===== src/rtl/hmmm_loader.sv =====
// hmmm_loader: streams a host program into hmmm core memory, boots the core, then services its I/O bus.
// Optional HMMM_LOADER_CKSUM_EN builds a 16-bit additive checksum of the loaded words.
module hmmm_loader #(
  parameter int PROG_DEPTH = 256,
  parameter int ADDR_W = 8
) (
  input  logic              clk,
  input  logic              rst_n,
  input  logic              start,
  input  logic [ADDR_W:0]   len,
  input  logic              host_valid,
  input  logic [15:0]       host_data,
  output logic              host_ready,
  output logic              core_rst,
  output logic              pgrm_addr,
  output logic              pgrm_data,
  output logic [15:0]       bus_out,
  output logic              bus_oe,
  input  logic [15:0]       bus_in,
  input  logic              core_read,
  input  logic              core_write,
  input  logic              core_halt,
  input  logic              in_valid,
  input  logic [15:0]       in_data,
  output logic              in_ready,
  output logic              out_valid,
  output logic [15:0]       out_data,
  output logic              busy,
  output logic              done,
  output logic              underflow,
  output logic [15:0]       checksum
);
  typedef enum logic [2:0] {IDLE, WAIT, ADDR, DATA, BOOT, RUN, HALTED} state_t;
  localparam logic [ADDR_W:0] DEPTH = (ADDR_W+1)'(PROG_DEPTH);
  state_t state;
  logic [ADDR_W:0] addr, len_q, len_c, addr_nx;
  logic [15:0] word;
  logic idle_like, accept;
  assign idle_like = state == IDLE || state == HALTED;
  assign accept = state == WAIT && host_valid;
  assign len_c = len > DEPTH ? DEPTH : len;
  assign addr_nx = addr + 1'b1;
  always_ff @(posedge clk or negedge rst_n) begin
    if (!rst_n) begin
      state <= IDLE;
      addr <= '0;
      len_q <= '0;
      word <= '0;
      underflow <= 1'b0;
      out_valid <= 1'b0;
      out_data <= '0;
    end else begin
      out_valid <= 1'b0;
      case (state)
        IDLE, HALTED: if (start) begin
          len_q <= len_c;
          addr <= '0;
          underflow <= 1'b0;
          state <= len_c == '0 ? BOOT : WAIT;
        end
        WAIT: if (host_valid) begin
          word <= host_data;
          state <= ADDR;
        end
        ADDR: state <= DATA;
        DATA: begin
          addr <= addr_nx;
          state <= addr_nx == len_q ? BOOT : WAIT;
        end
        BOOT: state <= RUN;
        RUN: begin
          if (core_read && !in_valid) underflow <= 1'b1;
          if (core_write) begin
            out_data <= bus_in;
            out_valid <= 1'b1;
          end
          if (core_halt) state <= HALTED;
        end
        default: state <= IDLE;
      endcase
    end
  end
  // Read service is combinational so the core sees input data in the same cycle it asks.
  always_comb begin
    host_ready = state == WAIT;
    core_rst = state == IDLE || state == BOOT;
    pgrm_addr = state == ADDR;
    pgrm_data = state == DATA;
    bus_oe = state == ADDR || state == DATA || (state == RUN && core_read);
    bus_out = state == ADDR ? 16'(addr) :
              state == DATA ? word :
              state == RUN  ? (in_valid ? in_data : 16'h0000) : 16'h0000;
    in_ready = state == RUN && core_read && in_valid;
    busy = !idle_like;
    done = state == HALTED;
  end
`ifdef HMMM_LOADER_CKSUM_EN
  logic [15:0] sum;
  always_ff @(posedge clk or negedge rst_n) begin
    if (!rst_n) sum <= '0;
    else if (idle_like && start) sum <= '0;
    else if (accept) sum <= sum + host_data;
  end
  assign checksum = sum;
`else
  assign checksum = '0;
`endif
endmodule


===== config.mk =====
export PLATFORM = ihp-sg13g2
export DESIGN_NAME = hmmm_loader
export DESIGN_NICKNAME = d
export VERILOG_FILES = /design/src/rtl/hmmm_loader.sv
export SDC_FILE = /design/constraint.sdc
export NUM_CORES = 1
export LEC_CHECK = 0
export ABC_AREA = 1
export BUFFER_PORTS_ARGS = -buffer_cell sg13g2_buf_2
export CAP_MARGIN = 20
export CORE_MARGIN = 25
export CORE_UTILIZATION = 35
export CTS_CLUSTER_SIZE = 6
export DETAILED_ROUTE_END_ITERATION = 12
export HOLD_SLACK_MARGIN = 0.02
export PLACE_DENSITY = 0.71
export SLEW_MARGIN = 10
export SYNTH_ARGS = -nofsm -noshare
export SYNTH_HDL_FRONTEND = slang
export SYNTH_SLANG_ARGS = --single-unit

===== constraint.sdc =====
create_clock -name clk -period 2.25 [get_ports clk]
set_input_delay 0.45 -clock clk [delete_from_list [all_inputs] [get_ports clk]]
set_output_delay 0.45 -clock clk [all_outputs]
set_load 0.05 [all_outputs]

===== ihp-sg13g2_excerpts/config.mk =====
# Excerpt of ihp-sg13g2/config.mk
# A value set with ?= is a default, which the design's own settings replace.
export DONT_USE_CELLS += \
sg13g2_lgcp_1 \
sg13g2_sighold \
sg13g2_slgcp_1 \
sg13g2_dfrbp_2
export IO_PLACER_V ?= Metal2
export IO_PLACER_H ?= Metal3
export MIN_ROUTING_LAYER    ?= Metal2
export MAX_ROUTING_LAYER    ?= Metal5

===== ihp-sg13g2_excerpts/tech.lef =====
# Excerpt of ihp-sg13g2/lef/sg13g2_tech.lef
LAYER Metal2
  TYPE ROUTING ;
  DIRECTION VERTICAL ;
  PITCH 0.48 ;
  WIDTH 0.20 ;
END Metal2
LAYER Metal3
  TYPE ROUTING ;
  DIRECTION HORIZONTAL ;
  PITCH 0.42 ;
  WIDTH 0.20 ;
END Metal3
LAYER Metal4
  TYPE ROUTING ;
  DIRECTION VERTICAL ;
  PITCH 0.48 ;
  WIDTH 0.20 ;
END Metal4
LAYER Metal5
  TYPE ROUTING ;
  DIRECTION HORIZONTAL ;
  PITCH 0.42 ;
  WIDTH 0.20 ;
END Metal5
# Excerpt of ihp-sg13g2/lef/sg13g2_stdcell.lef
SITE CoreSite
  CLASS CORE ;
  SIZE 0.48 BY 3.78 ;
END CoreSite

===== ihp-sg13g2_excerpts/setRC.tcl =====
# Excerpt of ihp-sg13g2/setRC.tcl
# Resistance in kohm and capacitance in pF, per um of wire. Final timing uses extracted values instead.
set_layer_rc -layer Metal2 -resistance 2.53519E-03 -capacitance 1.69121E-04
set_layer_rc -layer Metal3 -resistance 1.54329E-03 -capacitance 1.82832E-04
set_layer_rc -layer Metal4 -resistance 6.31424E-04 -capacitance 1.66454E-04
set_layer_rc -layer Metal5 -resistance 6.84051E-04 -capacitance 8.57431E-05
set_wire_rc -signal -resistance 2.07259E-03 -capacitance 1.73072E-04
set_wire_rc -clock -resistance 2.48603E-03 -capacitance 1.44812E-04

===== ihp-sg13g2_excerpts/cells.lib =====
/* Parts of the Liberty data used for synthesis and timing (excerpt, values as in the source). It
   holds, for a selection of cell families, the type with the most total area after synthesis (run
   1). It also covers part of the worst setup path after synthesis (run 1). Delay tables are given
   for some arcs of that path, cut to the rows and columns near its slews and loads. The other
   tables are samples, cut to their first index points. Everything else is left out. */
/* ihp-sg13g2/lib/sg13g2_stdcell_typ_1p20V_25C.lib */
library (sg13g2_stdcell_typ_1p20V_25C) {
  delay_model : table_lookup;
  capacitive_load_unit (1,pf);
  leakage_power_unit : "1pW";
  time_unit : "1ns";
  voltage_unit : "1V";
  nom_temperature : 25;
  nom_voltage : 1.2;
  operating_conditions (sg13g2_stdcell_typ_1p20V_25C) {
    process : 1;
    temperature : 25;
    voltage : 1.2;
  }
  lu_table_template (TIMING_DELAY_7x7ds1) {
    variable_1 : input_net_transition;
    variable_2 : total_output_net_capacitance;
  }
  power_lut_template (passive_POWER_7x1ds1) {
    variable_1 : input_transition_time;
  }
  cell (sg13g2_dfrbpq_1) {
    area : 48.9888;
    cell_leakage_power : 510.516;
    pin (Q) {
      direction : "output";
      function : "IQ";
    }
    pin (CLK) {
      direction : "input";
      capacitance : 0.00276968;
      internal_power () {
        rise_power (passive_POWER_7x1ds1) {
          index_1 ("0.0186, 0.0966");
          values ( \
            "0.0110468, 0.0106605" \
          );
        }
      }
    }
    pin (D) {
      direction : "input";
      capacitance : 0.00141962;
    }
    pin (RESET_B) {
      direction : "input";
      capacitance : 0.00508666;
    }
    ff (IQ,IQN) {
      clear : "RESET_B'";
      clocked_on : "CLK";
      next_state : "D";
    }
  }
  cell (sg13g2_inv_1) {
    area : 5.4432;
    pin (Y) {
      direction : "output";
      function : "!(A)";
      timing () {
        related_pin : "A";
        timing_sense : negative_unate;
        timing_type : combinational;
        cell_fall (TIMING_DELAY_7x7ds1) {
          index_1 ("0.0186, 0.0966, 0.174, 0.3294");
          index_2 ("0.001, 0.0234, 0.039, 0.0648");
          values ( \
            "0.0198838, 0.0721482, 0.106608, 0.163526", \
            "0.0396842, 0.11785, 0.155482, 0.21366", \
            "0.0504068, 0.151895, 0.196172, 0.259858", \
            "0.0639681, 0.20284, 0.259958, 0.33725" \
          );
        }
      }
    }
    pin (A) {
      direction : "input";
      capacitance : 0.00286745;
    }
  }
  cell (sg13g2_mux2_1) {
    area : 18.144;
    cell_leakage_power : 246.339;
    pin (X) {
      direction : "output";
      function : "(!S*A0)+(S*A1)";
    }
    pin (A0) {
      direction : "input";
      capacitance : 0.00278055;
    }
    pin (A1) {
      direction : "input";
      capacitance : 0.00288461;
    }
    pin (S) {
      direction : "input";
      capacitance : 0.00505031;
    }
  }
  cell (sg13g2_nand2_1) {
    area : 7.2576;
    cell_leakage_power : 81.2456;
    pin (Y) {
      direction : "output";
      function : "!(A*B)";
    }
    pin (A) {
      direction : "input";
      capacitance : 0.00288593;
    }
    pin (B) {
      direction : "input";
      capacitance : 0.00297812;
    }
  }
  cell (sg13g2_nor2_1) {
    area : 7.2576;
    pin (Y) {
      direction : "output";
      function : "!(A+B)";
      timing () {
        related_pin : "A";
        timing_sense : negative_unate;
        timing_type : combinational;
        cell_rise (TIMING_DELAY_7x7ds1) {
          index_1 ("0.0186, 0.0966, 0.174");
          index_2 ("0.0234, 0.039");
          values ( \
            "0.172917, 0.262696", \
            "0.20404, 0.294121", \
            "0.231196, 0.322426" \
          );
        }
      }
    }
    pin (A) {
      direction : "input";
      capacitance : 0.00304068;
    }
    pin (B) {
      direction : "input";
      capacitance : 0.00291906;
    }
  }
  cell (sg13g2_o21ai_1) {
    area : 9.072;
    cell_leakage_power : 126.64;
    pin (Y) {
      direction : "output";
      function : "!((A1+A2)*B1)";
      timing () {
        related_pin : "A2";
        timing_sense : negative_unate;
        timing_type : combinational;
        cell_rise (TIMING_DELAY_7x7ds1) {
          index_1 ("0.0966, 0.174, 0.3294");
          index_2 ("0.039, 0.0648");
          values ( \
            "0.359716, 0.537206", \
            "0.394957, 0.572486", \
            "0.466028, 0.646014" \
          );
        }
      }
    }
    pin (A1) {
      direction : "input";
      capacitance : 0.00337155;
    }
    pin (A2) {
      direction : "input";
      capacitance : 0.0033406;
    }
    pin (B1) {
      direction : "input";
      capacitance : 0.00320963;
    }
  }
}

-- Yosys cells after proc, flatten, opt, wreduce, memory -nomap -nowiden
Index checks and enable logic that the tools add are counted.
Widths: inputs -> output; s select.
- flip-flop bits (word level): 55
- bits of input ports: 65
- output and inout bits: 58
- word-level logic and storage cells: 58
- add/sub/neg operators: 1
- magnitude comparators: 1
- equality and inequality tests: 11
- multiplexer cells: 18
- reductions and logical operators: 20
- operator list (operator ; count):
    $mux 16 ; 4
    $mux 9 ; 2
    $pmux 3 s6 ; 1
    $pmux 9 s2 ; 1
    $mux 3 ; 5
    $add 9x1->9 const B ; 1
    $eq 3x3->1 const B ; 3
    $eq 9x9->1 ; 1
    $gt 9x9->1 const B ; 1
    $logic_not 9->1 ; 1
    $ne 2x2->1 const B ; 4
    $reduce_and 2->1 ; 4
    $eq 3x2->1 const B ; 2
    $reduce_and 3->1 ; 2
    $logic_or 1x1->1 ; 4
    $mux 1 ; 4
    $reduce_bool 2->1 ; 2
    $eq 3x1->1 const B ; 1
    $logic_and 1x1->1 ; 3
    $logic_not 3->1 ; 1
    $logic_not 1->1 ; 2
    $pmux 1 s2 ; 1
    $reduce_or 2->1 ; 1

-- Depth between registers and ports, before layout
Gate-level depths: netlist (run 1).
- depth after elaboration: 6
- depth in mapped cells: 14
- depth with buffers taken out: 13

-- Worst setup path after synthesis (run 1)
Ideal clock, no wire load.
- path kind: input port to output port
- start: input in_valid
- end: output bus_out[0]
- data arrival time: 1291 ps
- required time: 1800 ps
- slack: 509 ps
- stages: 4
- path buffers: 0
- cells stage by stage: inv_1 nor2_1 inv_1 o21ai_1
- cells in the longest elaborated chain, start to end: 4
- RTL lines (what ; RTL line ; source):
    from (decl) ; 23 ; input logic in_valid,
    $mux 16 (2 in series) ; 92 ; state == RUN ? (in_valid ? in_data : 16'h0000) : 16'h0000;
    $mux 16 ; 91 ; state == DATA ? word :
    $mux 16 ; 90 ; bus_out = state == ADDR ? 16'(addr) :
    to (decl) ; 17 ; output logic [15:0] bus_out,
No other way between the ends.

-- Worst setup path after layout (run 1)
- start: register state[1]
- end: output bus_out[1]
- cells in the longest elaborated chain, start to end: 4
- elaborated cells between the ends (all ways): 6
- those cells by class: 3 x eq/ne; 3 x mux
- RTL lines (what ; RTL line ; source):
    from (decl) ; 35 ; state_t state;
    from (signal assigned) ; 59 ; state <= len_c == '0 ? BOOT : WAIT;
    from (signal assigned) ; 68 ; state <= addr_nx == len_q ? BOOT : WAIT;
    $eq 3x3->1 ; 92 ;
    $mux 16 ; 92 ;
    $mux 16 ; 91 ;
    $mux 16 (*) ; 90 ;
Every way passes the cells marked *; elsewhere a longest branch is shown, timed or not.

-- The excerpt's cells in the synthesized netlist (run 1)
- cells by type (cell ; count ; total area (um2)):
    dfrbpq_1 ; 55 ; 2694.4
    mux2_1 ; 25 ; 453.6
    nand2_1 ; 50 ; 362.9
    o21ai_1 ; 35 ; 317.5
    inv_1 ; 48 ; 261.3
    nor2_1 ; 23 ; 166.9
    types not in the excerpt (20) ; 89 ; 874.2
    total ; 325 ; 5130.7

-- Worst setup path after synthesis (run 1), arc by arc
Ideal clock, no wire load.
- path kind: input port to output port
- input arrival: 0.4500 ns
- arcs (cell ; arc ; edge in and out ; input transition (ns) ; fanout ; load (pF) ; arc delay (ns) ; output arrival (ns)):
    inv_1 ; A->Y ; rise->fall ; 0.0000 ; 2 ; 0.0060 ; 0.0254 ; 0.4754
    nor2_1 ; A->Y ; fall->rise ; 0.0213 ; 8 ; 0.0234 ; 0.1741 ; 0.6494
    inv_1 ; A->Y ; rise->fall ; 0.2088 ; 10 ; 0.0312 ; 0.1870 ; 0.8364
    o21ai_1 ; A2->Y ; fall->rise ; 0.1378 ; 1 ; 0.0500 ; 0.4542 ; 1.2906
- data arrival time: 1.2906 ns
- required time: 1.8000 ns
- slack: 0.5094 ns

==> impl_metrics.py, run 1 <==
metrics = {
    "worst_setup_path": {
        "timing.rr.start": "state[0]$_DFFE_PN0P_",
        "end_kind": "primary output",
        "crit_type": "reg2out",
        "r2r_cells": 6,
        "ff2ff_setup_slack_ps": 690,
        "rr_endpoint": "word[8]$_DFFE_PN0P_",
        "start_kind": "register",
        "worstPathArrival_ps": 1500,
        "critPathMaxFanout": 8,
        "required_ps": 1800,
    },
    "synth": {
        "synth_warnings": 1,
        "ys_seq_elements": 55,
        "syn_area_per_cell_um2": 15.8,
        "ys_types": 26,
        "syn_area_mm2": 0.00513,
        "synthCells": 325,
        "yosysSeqAreaShare": 0.525,
    },
    "drt": {
        "ant_nets": 0,
        "via_per_inst": 5.53,
        "dr_wl_metal3_um": 5290,
        "dr_wl_metal4_um": 377,
        "drc_errors": 0,
        "via_count": 2501,
        "initialDrtViolationCount": 238,
        "totalWireLength_um": 12800,
        "routedWlPerCell_um": 28.4,
        "wl_metal2_um": 7160,
        "firstDrtPassIters": 4,
    },
    "power": {
        "leakage_uw": 0.516,
        "peakVddDrop_v": 0.00678,
        "powerDensity_mw_per_mm2": 668,
    },
    "min_path": {
        "min_path_cells": 2,
        "worstHoldEndpoint": "underflow$_DFFE_PN0P_",
        "worstHoldStart": "underflow$_DFFE_PN0P_",
        "hp-class": "reg2reg",
    },
    "clocking": {
        "clk_pin_slew_ps": 50,
        "cts_tree": "done",
        "ctsRootBufferMaster": "buf_4",
        "clock-sinks": 55,
        "cts_hold_buf": 0,
        "clock_path_buffers": 2,
        "post-cts-setup-buffers": 0,
        "cts_inserted_buffers": 9,
        "h-tree-depth": 3,
        "cts_resized": 0,
        "clk-insertion-delay-late_ps": 230,
    },
    "status": {
        "outcome": "complete, no violations",
    },
    "floorplan": {
        "rows": 31,
        "die_height_um": 171,
        "fp.dieW_um": 171,
        "start_util": 0.363,
        "core_mm2": 0.0141,
        "ios": 123,
        "fp.dieArea_mm2": 0.0293,
        "taps": 0,
    },
    "global_routing": {
        "grt-ovfl-total": 0,
        "antenna_found_initial": 0,
        "grt_usage": 0.0587,
        "grt_pass1_wl_um": 18900,
        "grt_pass1_vias": 2637,
        "grt_max_degree": 9,
    },
    "sta": {
        "fin_skew_ps": 7.01,
        "fin_crit_sh": 0.868,
        "fmax_ghz": 0.512,
        "slew_viol_final": 0,
        "worst_slew_pin_slew_ps": 369,
        "drv_fanout": 0,
        "rsz0062_at_grt": "false",
        "min_period_ps": 1950,
        "setup_violations": 0,
        "max_slew_margin": 0.853,
        "hold_ws_ps": 301,
        "setup_tns_ps": 0,
        "hold_viol": 0,
    },
    "placement": {
        "place.port_buffers": 106,
        "post-dp-hpwl_um": 10900,
        "gp_congestion": 0.560,
    },
    "run": {
        "drv_cap": 0,
    },
    "final_layout": {
        "drive_above_1_share": 0.270,
        "fillers": 891,
        "syn2layout_area_growth_pct": 22.5,
        "num_antenna_cells": 0,
        "nets": 518,
    },
}
[kinds of logic (layout without fill, tap and decap cells)]
family | after synthesis | in the layout | share of synthesized area
AO/OA/AOI/OAI | 58 | 58 | 0.107
XOR/XNOR | 6 | 6 | 0.0170
buffers and inverters | 73 | 185 | 0.0909
flip-flops | 55 | 55 | 0.525
multiplexers | 25 | 25 | 0.0884
other | 1 | 16 | 0.00141
AND/OR/NAND/NOR | 107 | 107 | 0.170
[state kept, by name, summed over array words and instances (netlist names)]
name,cells
out_data,16
word,16
addr,9
len_q,9
state,3
out_valid,1
underflow,1
[where the power goes]
group / internal (µW) / total [µW] / switching, µW
Combinational: 571 / 1730 / 1160
Sequential: 1940 / 2110 / 176
Clock: 149 / 357 / 207
[cell type report]
| type | count | area, µm² | area share |
|---|---|---|---|
| flip-flops and latches | 55 | 2690 | 0.429 |
| clock inverters | 1 | 5.44 | 0.000866 |
| multi-input cells | 196 | 1960 | 0.312 |
| repair buffers | 127 | 1110 | 0.177 |
| inverters | 48 | 261 | 0.0416 |
| clock buffers | 9 | 131 | 0.0208 |
| tie cells | 16 | 116 | 0.0185 |
[metal layers]
layer	share of wire	vias up	GRT usage
Metal1	-	1324	-
Metal2	0.56	1128	0.154
Metal3	0.41	49	0.0878
Metal4	0.029	0	0.000466
Metal5	0	-	0
[cells in the mapped netlist (all sizes together)]
cell / n / area share
a21oi: 12 / 0.021
a221oi: 1 / 0.0028
a22oi: 10 / 0.021
buf: 25 / 0.040
dfrbpq: 55 / 0.53
inv: 48 / 0.051
mux2: 25 / 0.088
nand2: 52 / 0.075
nand2b: 3 / 0.0053
nand3: 14 / 0.025
nand3b: 1 / 0.0025
nand4: 3 / 0.0064
nor2: 26 / 0.039
nor2b: 2 / 0.0042
nor3: 3 / 0.0067
nor4: 3 / 0.0064
o21ai: 35 / 0.062
tielo: 1 / 0.0014
xnor2: 5 / 0.014
xor2: 1 / 0.0028
[worst max-delay path: stages, from the launching register on]
cell,delay (ps)
dfrbpq_1,240
inv_1,100
nor2_1,100
inv_1,110
nor2_1,150
buf_1,220
a22oi_1,100
o21ai_1,70
buf_2,180
[worst max path at each step]
| stage | start | end | slack (ps) | depth (start not counted) |
|---|---|---|---|---|
| after global placement | in_valid | bus_out[1] | 620 | 7 |
| after floorplan | in_valid | bus_out[0] | 510 | 4 |
| final | state[1]$_DFFE_PN0P_ | bus_out[1] | 300 | 8 |
| after CTS | state[1]$_DFFE_PN0P_ | bus_out[1] | 300 | 8 |
| after global routing | state[1]$_DFFE_PN0P_ | bus_out[4] | 150 | 8 |
| after detailed placement | state[1]$_DFFE_PN0P_ | bus_out[1] | 570 | 8 |
[placed cells by master (no fill, tap or decap), types with 2 or more instances in the layout]
cell,instances
buf_2,106
dfrbpq_1,55
nand2_1,50
inv_1,49
o21ai_1,35
mux2_1,25
nor2_1,23
buf_1,21
tielo,16
nand3_1,14
a21oi_1,12
a22oi_1,10
buf_4,9
xnor2_1,5
nor2_2,3
nor4_1,3
nand2b_1,3
nand4_1,3
nor3_1,2
nand2_2,2
[per-stage QoR]
stage                      util  total power (µW)  std cells  setup WS, ps  cell area [µm²]
after detailed placement  0.436              3870        442           568             6150
final                     0.445              4200        452           298             6290
after CTS                 0.445              4230        452           295             6290
after floorplan               -              3350        340           509             5240
after global routing      0.445              4430        452           154             6290
after global placement    0.436              3830        442           622             6150
(Power assumes the default switching activity.)
==> run 2, diff against run 1 <==
--- a/config.mk
+++ b/config.mk
@@ -5,7 +5,6 @@
 export SDC_FILE = /design/constraint.sdc
 export NUM_CORES = 1
 export LEC_CHECK = 0
-export ABC_AREA = 1
 export BUFFER_PORTS_ARGS = -buffer_cell sg13g2_buf_2
 export CAP_MARGIN = 20
 export CORE_MARGIN = 25
==> run 2 against run 1 <==
Net effect:
- flip-flop and latch count unchanged
- combinational power down 3%
- first-iteration DRC count down 59%
- highest routed layer unchanged
- largest power group unchanged
- die area up 1.2%
- non-clock buffer count up 6
- synthesized cell count down 11%
- sequential power about the same
==> impl_metrics.py, run 2 <==
metrics = {
    "final_layout": {
        "final_common_cell": "buf_2",
        "largestRegisters": "out_data: 16 flops, word: 16 flops",
        "num_antenna_cells": 0,
        "syn2layout_area_growth_pct": 22.2,
        "final_cell_area_mm2": 0.00638,
        "post-route-util": 0.448,
        "nets": 484,
        "mostFrequentLayoutCells": "buf_2 (106), dfrbpq_1 (55), mux2_1 (44)",
        "fillers": 855,
        "drive_above_1_share": 0.280,
    },
    "clocking": {
        "clock-sinks": 55,
        "clk_pin_slew_ps": 50,
        "cts_hold_buf": 0,
        "h-tree-depth": 3,
        "cts_inserted_buffers": 9,
        "clock_path_buffers": 2,
        "post-cts-setup-buffers": 0,
        "cts_resized": 0,
        "ctsRootBufferMaster": "buf_4",
        "clk-insertion-delay-late_ps": 240,
        "cts_tree": "done",
    },
    "worst_setup_path": {
        "start_kind": "register",
        "crit_type": "reg2out",
        "ff2ff_setup_slack_ps": 770,
        "critPathLaunch": "state[1]$_DFFE_PN0P_",
        "timing.rr.start": "addr[2]$_DFFE_PN0P_",
        "required_ps": 1800,
        "end_kind": "primary output",
        "worstPathArrival_ps": 1470,
        "critPathMaxFanout": 7,
        "crit_path_end": "bus_out[1]",
        "rr_endpoint": "state[0]$_DFFE_PN0P_",
        "r2r_cells": 6,
    },
    "status": {
        "outcome": "complete, no violations",
    },
    "synth": {
        "synth_warnings": 1,
        "ys_seq_elements": 55,
        "syn_area_per_cell_um2": 18.0,
        "synth.top_cells.by_area": "dfrbpq_1 (52%), mux2_1 (15%), a22oi_1 (3.7%), nand2_1 (3.5%), buf_1 (3.3%)",
        "ys_types": 29,
        "syn_area_mm2": 0.00522,
        "synthCells": 290,
        "synth_area_leader_cell": "dfrbpq_1",
        "synth_top_flop_cell": "dfrbpq_1",
        "synth.most_common_cell": "dfrbpq_1",
        "synthTopCellsByCount": "dfrbpq_1 (55), mux2_1 (44), nand2_1 (25), buf_1 (24)",
        "synthDominantCellAreaShare": 0.516,
        "yosysSeqAreaShare": 0.516,
    },
    "sta": {
        "worst_slew_pin_slew_ps": 349,
        "slew_viol_final": 0,
        "min_period_ps": 1920,
        "fin_crit_sh": 0.853,
        "fmax_ghz": 0.521,
        "fin_skew_ps": 6.70,
        "hold_viol": 0,
        "rsz0062_at_grt": "false",
        "setup_violations": 0,
        "max_slew_margin": 0.861,
        "drv_fanout": 0,
        "layout_setup_ws_ps": 330,
        "setup_tns_ps": 0,
    },
    "placement": {
        "gp_congestion": 0.589,
        "post-dp-hpwl_um": 10500,
        "placed_cell_area_mm2": 0.00624,
        "dp_slack_ps": 532,
        "place.port_buffers": 106,
    },
    "global_routing": {
        "antenna_found_initial": 0,
        "grt_pass1_wl_um": 17600,
        "grt-ovfl-total": 0,
        "grt_max_degree": 9,
        "grt_usage": 0.0552,
        "grt_pass1_vias": 2496,
    },
    "drt": {
        "dr_wl_metal4_um": 104,
        "wl_metal2_um": 6200,
        "drc_errors": 0,
        "firstDrtPassIters": 4,
        "via_count": 2301,
        "totalWireLength_um": 12300,
        "dr_wl_metal3_um": 6000,
        "via_per_inst": 5.50,
        "ant_nets": 0,
        "initialDrtViolationCount": 98,
        "routedWlPerCell_um": 29.4,
    },
    "floorplan": {
        "die_height_um": 172,
        "fp.dieArea_mm2": 0.0296,
        "ios": 123,
        "core_mm2": 0.0142,
        "fp.dieW_um": 172,
        "start_util": 0.367,
        "taps": 0,
        "rows": 31,
    },
    "power": {
        "leakage_uw": 0.524,
        "powerDensity_mw_per_mm2": 644,
        "peakVddDrop_v": 0.00540,
    },
    "run": {
        "drv_cap": 0,
    },
    "min_path": {
        "hp-class": "reg2reg",
    },
}
run 2: cell types whose count changed in the layout (fill, tap and decap cells not counted), moves of 3 or more:
cell,previous run,this run
inv_1,49,14
nor2_1,23,15
nand3_1,14,5
xor2_1,1,4
nand2b_1,3,8
or2_1,0,3
and2_1,0,4
buf_1,21,27
nor2b_1,1,9
mux2_1,25,44
o21ai_1,35,18
a22oi_1,10,18
nand2_1,50,25
run 2: worst min path at each step:
stage                                from                    end  cells after the start
finish              underflow$_DFFE_PN0P_  underflow$_DFFE_PN0P_                      2
global route        underflow$_DFFE_PN0P_  underflow$_DFFE_PN0P_                      2
CTS                 underflow$_DFFE_PN0P_  underflow$_DFFE_PN0P_                      2
detailed placement  underflow$_DFFE_PN0P_  underflow$_DFFE_PN0P_                      2
global placement    underflow$_DFFE_PN0P_  underflow$_DFFE_PN0P_                      2
floorplan             word[0]$_DFFE_PN0P_    word[0]$_DFFE_PN0P_                      1
run 2: critical path, cell delays in order (launching register included):
cell      delay, ps
dfrbpq_1        250
inv_1            80
nor2_1          110
nand2_1          90
inv_1           110
buf_1           160
buf_1           140
a22oi_1          90
nand2_1          60
buf_2           150
run 2: layout make-up:
cell class                      count  area [µm²]  share of cell area
Sequential cell                    55        2690               0.422
Multi-Input combinational cell    191        2200               0.346
Timing Repair Buffer              133        1160               0.181
Clock buffer                        9         131              0.0205
Tie cell                           16         116              0.0182
Inverter                           13        70.8              0.0111
Clock inverter                      1        5.44            0.000853
run 2: layer usage:
layer   track usage  share of wire  up-vias
Metal1            -              -     1276
Metal2        0.125           0.50      993
Metal3       0.0985           0.49       32
Metal4            0         0.0085        0
Metal5            0              0        -
run 2: cells by family after synthesis:
group | share of synthesized area
multiplexers | 0.153
buffers and inverters | 0.0601
other | 0.00139
AND/OR/NAND/NOR | 0.152
XOR/XNOR | 0.0250
AO/OA/AOI/OAI | 0.0927
flip-flops | 0.516
run 2: report_power, final:
| part | total, µW | switching (µW) | internal (µW) |
|---|---|---|---|
| Combinational | 1680 | 1050 | 630 |
| Clock | 355 | 206 | 149 |
| Sequential | 2080 | 186 | 1890 |
run 2: through the flow:
step,hold slack (ps),total power (µW),instances
2_1_floorplan,300,3290,305
3_3_place_gp,277,3760,408
3_5_place_dp,279,3790,408
4_1_cts,300,4140,418
5_1_grt,319,4310,418
6_report,301,4110,418
==> run 3, diff against run 2 <==
--- a/config.mk
+++ b/config.mk
@@ -7,7 +7,7 @@
 export LEC_CHECK = 0
 export BUFFER_PORTS_ARGS = -buffer_cell sg13g2_buf_2
 export CAP_MARGIN = 20
-export CORE_MARGIN = 25
+export CORE_MARGIN = 30
 export CORE_UTILIZATION = 35
 export CTS_CLUSTER_SIZE = 6
 export DETAILED_ROUTE_END_ITERATION = 12
==> run 3 against run 2 <==
Net effect:
- sequential share of layout area increased by 0.096 points
- worst hold slack about the same
- routed wire length rose by 6.5%
- core utilization shrank 1.5 points
- global-route usage down 0.28 points
- clock-buffer cell count stayed put
- register-to-register slack got worse by 50 ps
- sequential power barely moved
- clock power shrank 2%
- non-clock buffer count shrank 2
- worst setup slack lost 22 ps
- first-iteration DRC count rose by 61%
==> impl_metrics.py, run 3 (synthesis results as in run 2) <==
metrics = {
    "sta": {
        "rsz0062_at_grt": "false",
        "setup_violations": 0,
        "max_slew_margin": 0.854,
        "slew_viol_final": 0,
        "drv_fanout": 0,
        "fin_crit_sh": 0.863,
        "fin_skew_ps": 11.8,
        "layout_setup_ws_ps": 308,
        "fmax_ghz": 0.515,
        "min_period_ps": 1940,
        "worst_slew_pin_slew_ps": 366,
        "setup_tns_ps": 0,
        "hold_viol": 0,
    },
    "clocking": {
        "h-tree-depth": 3,
        "clk_pin_slew_ps": 60,
        "cts_hold_buf": 0,
        "cts_resized": 0,
        "clock-sinks": 55,
        "cts_inserted_buffers": 9,
        "clock_path_buffers": 2,
        "post-cts-setup-buffers": 0,
        "clk-insertion-delay-late_ps": 240,
        "ctsRootBufferMaster": "buf_4",
        "cts_tree": "done",
    },
    "power": {
        "powerDensity_mw_per_mm2": 648,
        "leakage_uw": 0.552,
        "peakVddDrop_v": 0.00825,
    },
    "drt": {
        "dr_wl_metal4_um": 305,
        "ant_nets": 0,
        "via_count": 2376,
        "totalWireLength_um": 13100,
        "via_per_inst": 5.71,
        "routedWlPerCell_um": 31.5,
        "firstDrtPassIters": 4,
        "drc_errors": 0,
        "initialDrtViolationCount": 158,
        "dr_wl_metal3_um": 5340,
        "wl_metal2_um": 7460,
    },
    "final_layout": {
        "mostFrequentLayoutCells": "buf_2 (106), dfrbpq_1 (55), mux2_1 (44)",
        "final_common_cell": "buf_2",
        "drive_above_1_share": 0.281,
        "largestRegisters": "out_data: 16 flops, word: 16 flops",
        "num_antenna_cells": 0,
        "syn2layout_area_growth_pct": 21.9,
        "nets": 482,
    },
    "floorplan": {
        "ios": 123,
        "fp.dieW_um": 182,
        "rows": 32,
        "core_mm2": 0.0147,
        "taps": 0,
        "fp.dieArea_mm2": 0.0332,
        "start_util": 0.355,
        "die_height_um": 182,
    },
    "worst_setup_path": {
        "crit_type": "reg2out",
        "critPathMaxFanout": 7,
        "start_kind": "register",
        "end_kind": "primary output",
        "worstPathArrival_ps": 1490,
        "required_ps": 1800,
    },
    "run": {
        "drv_cap": 0,
    },
    "global_routing": {
        "antenna_found_initial": 0,
        "grt_max_degree": 9,
        "grt_pass1_vias": 2502,
        "grt-ovfl-total": 0,
        "grt_pass1_wl_um": 18900,
        "grt_usage": 0.0524,
    },
    "placement": {
        "dp_slack_ps": 508,
        "gp_congestion": 0.550,
        "place.port_buffers": 106,
        "post-dp-hpwl_um": 11400,
    },
    "min_path": {
        "hp-class": "reg2reg",
    },
    "status": {
        "outcome": "complete, no violations",
    },
}
run 3: cell types whose count changed in the layout (fill, tap and decap cells not counted), sizes merged:
cell,change
buf,-2
run 3: cell type report:
class                           instances  area [µm²]
Fill cell                             904        8320
Sequential cell                        55        2690
Multi-Input combinational cell        191        2200
Timing Repair Buffer                  131        1140
Clock buffer                            9         131
Tie cell                               16         116
Inverter                               13        70.8
Clock inverter                          1        5.44
run 3: power breakdown:
part	internal [µW]	total, µW	switching, µW
combinational	627	1690	1060
sequential	1890	2080	187
clock	149	349	200
run 3: critical path: stages, from the launching register on:
cell	delay (ps)
dfrbpq_1	240
inv_1	80
nand2_1	160
nor3_1	240
buf_1	210
a22oi_1	110
inv_1	60
buf_2	150
run 3: per-stage QoR:
step	hold WS (ps)	instances	utilization	cell area, µm²	power (µW)
floorplan	300	305	-	5330	3290
global placement	304	406	0.424	6230	3750
detailed placement	291	406	0.424	6230	3800
CTS	307	416	0.433	6360	4140
global route	325	416	0.433	6360	4300
finish	301	416	0.433	6360	4120
run 3: layer usage:
layer | track usage | share of wire
Metal5 | 0 | 0
Metal4 | 0.00119 | 0.023
Metal3 | 0.0764 | 0.41
Metal2 | 0.139 | 0.57
run 3: worst paths after layout:
check | slack [ps] | to | start | depth (start not counted)
min in group asynchronous | 410 | out_data[0]$_DFFE_PN0P_ | rst_n | 1
worst max-delay path | 310 | bus_out[14] | state[1]$_DFFE_PN0P_ | 7
worst min register to register | 300 | underflow$_DFFE_PN0P_ | underflow$_DFFE_PN0P_ | 2
max in group asynchronous | 1340 | addr[7]$_DFFE_PN0P_ | rst_n | 3
worst max register to register | 720 | addr[8]$_DFFE_PN0P_ | state[2]$_DFFE_PN0P_ | 6
worst min-delay path | 300 | underflow$_DFFE_PN0P_ | underflow$_DFFE_PN0P_ | 2
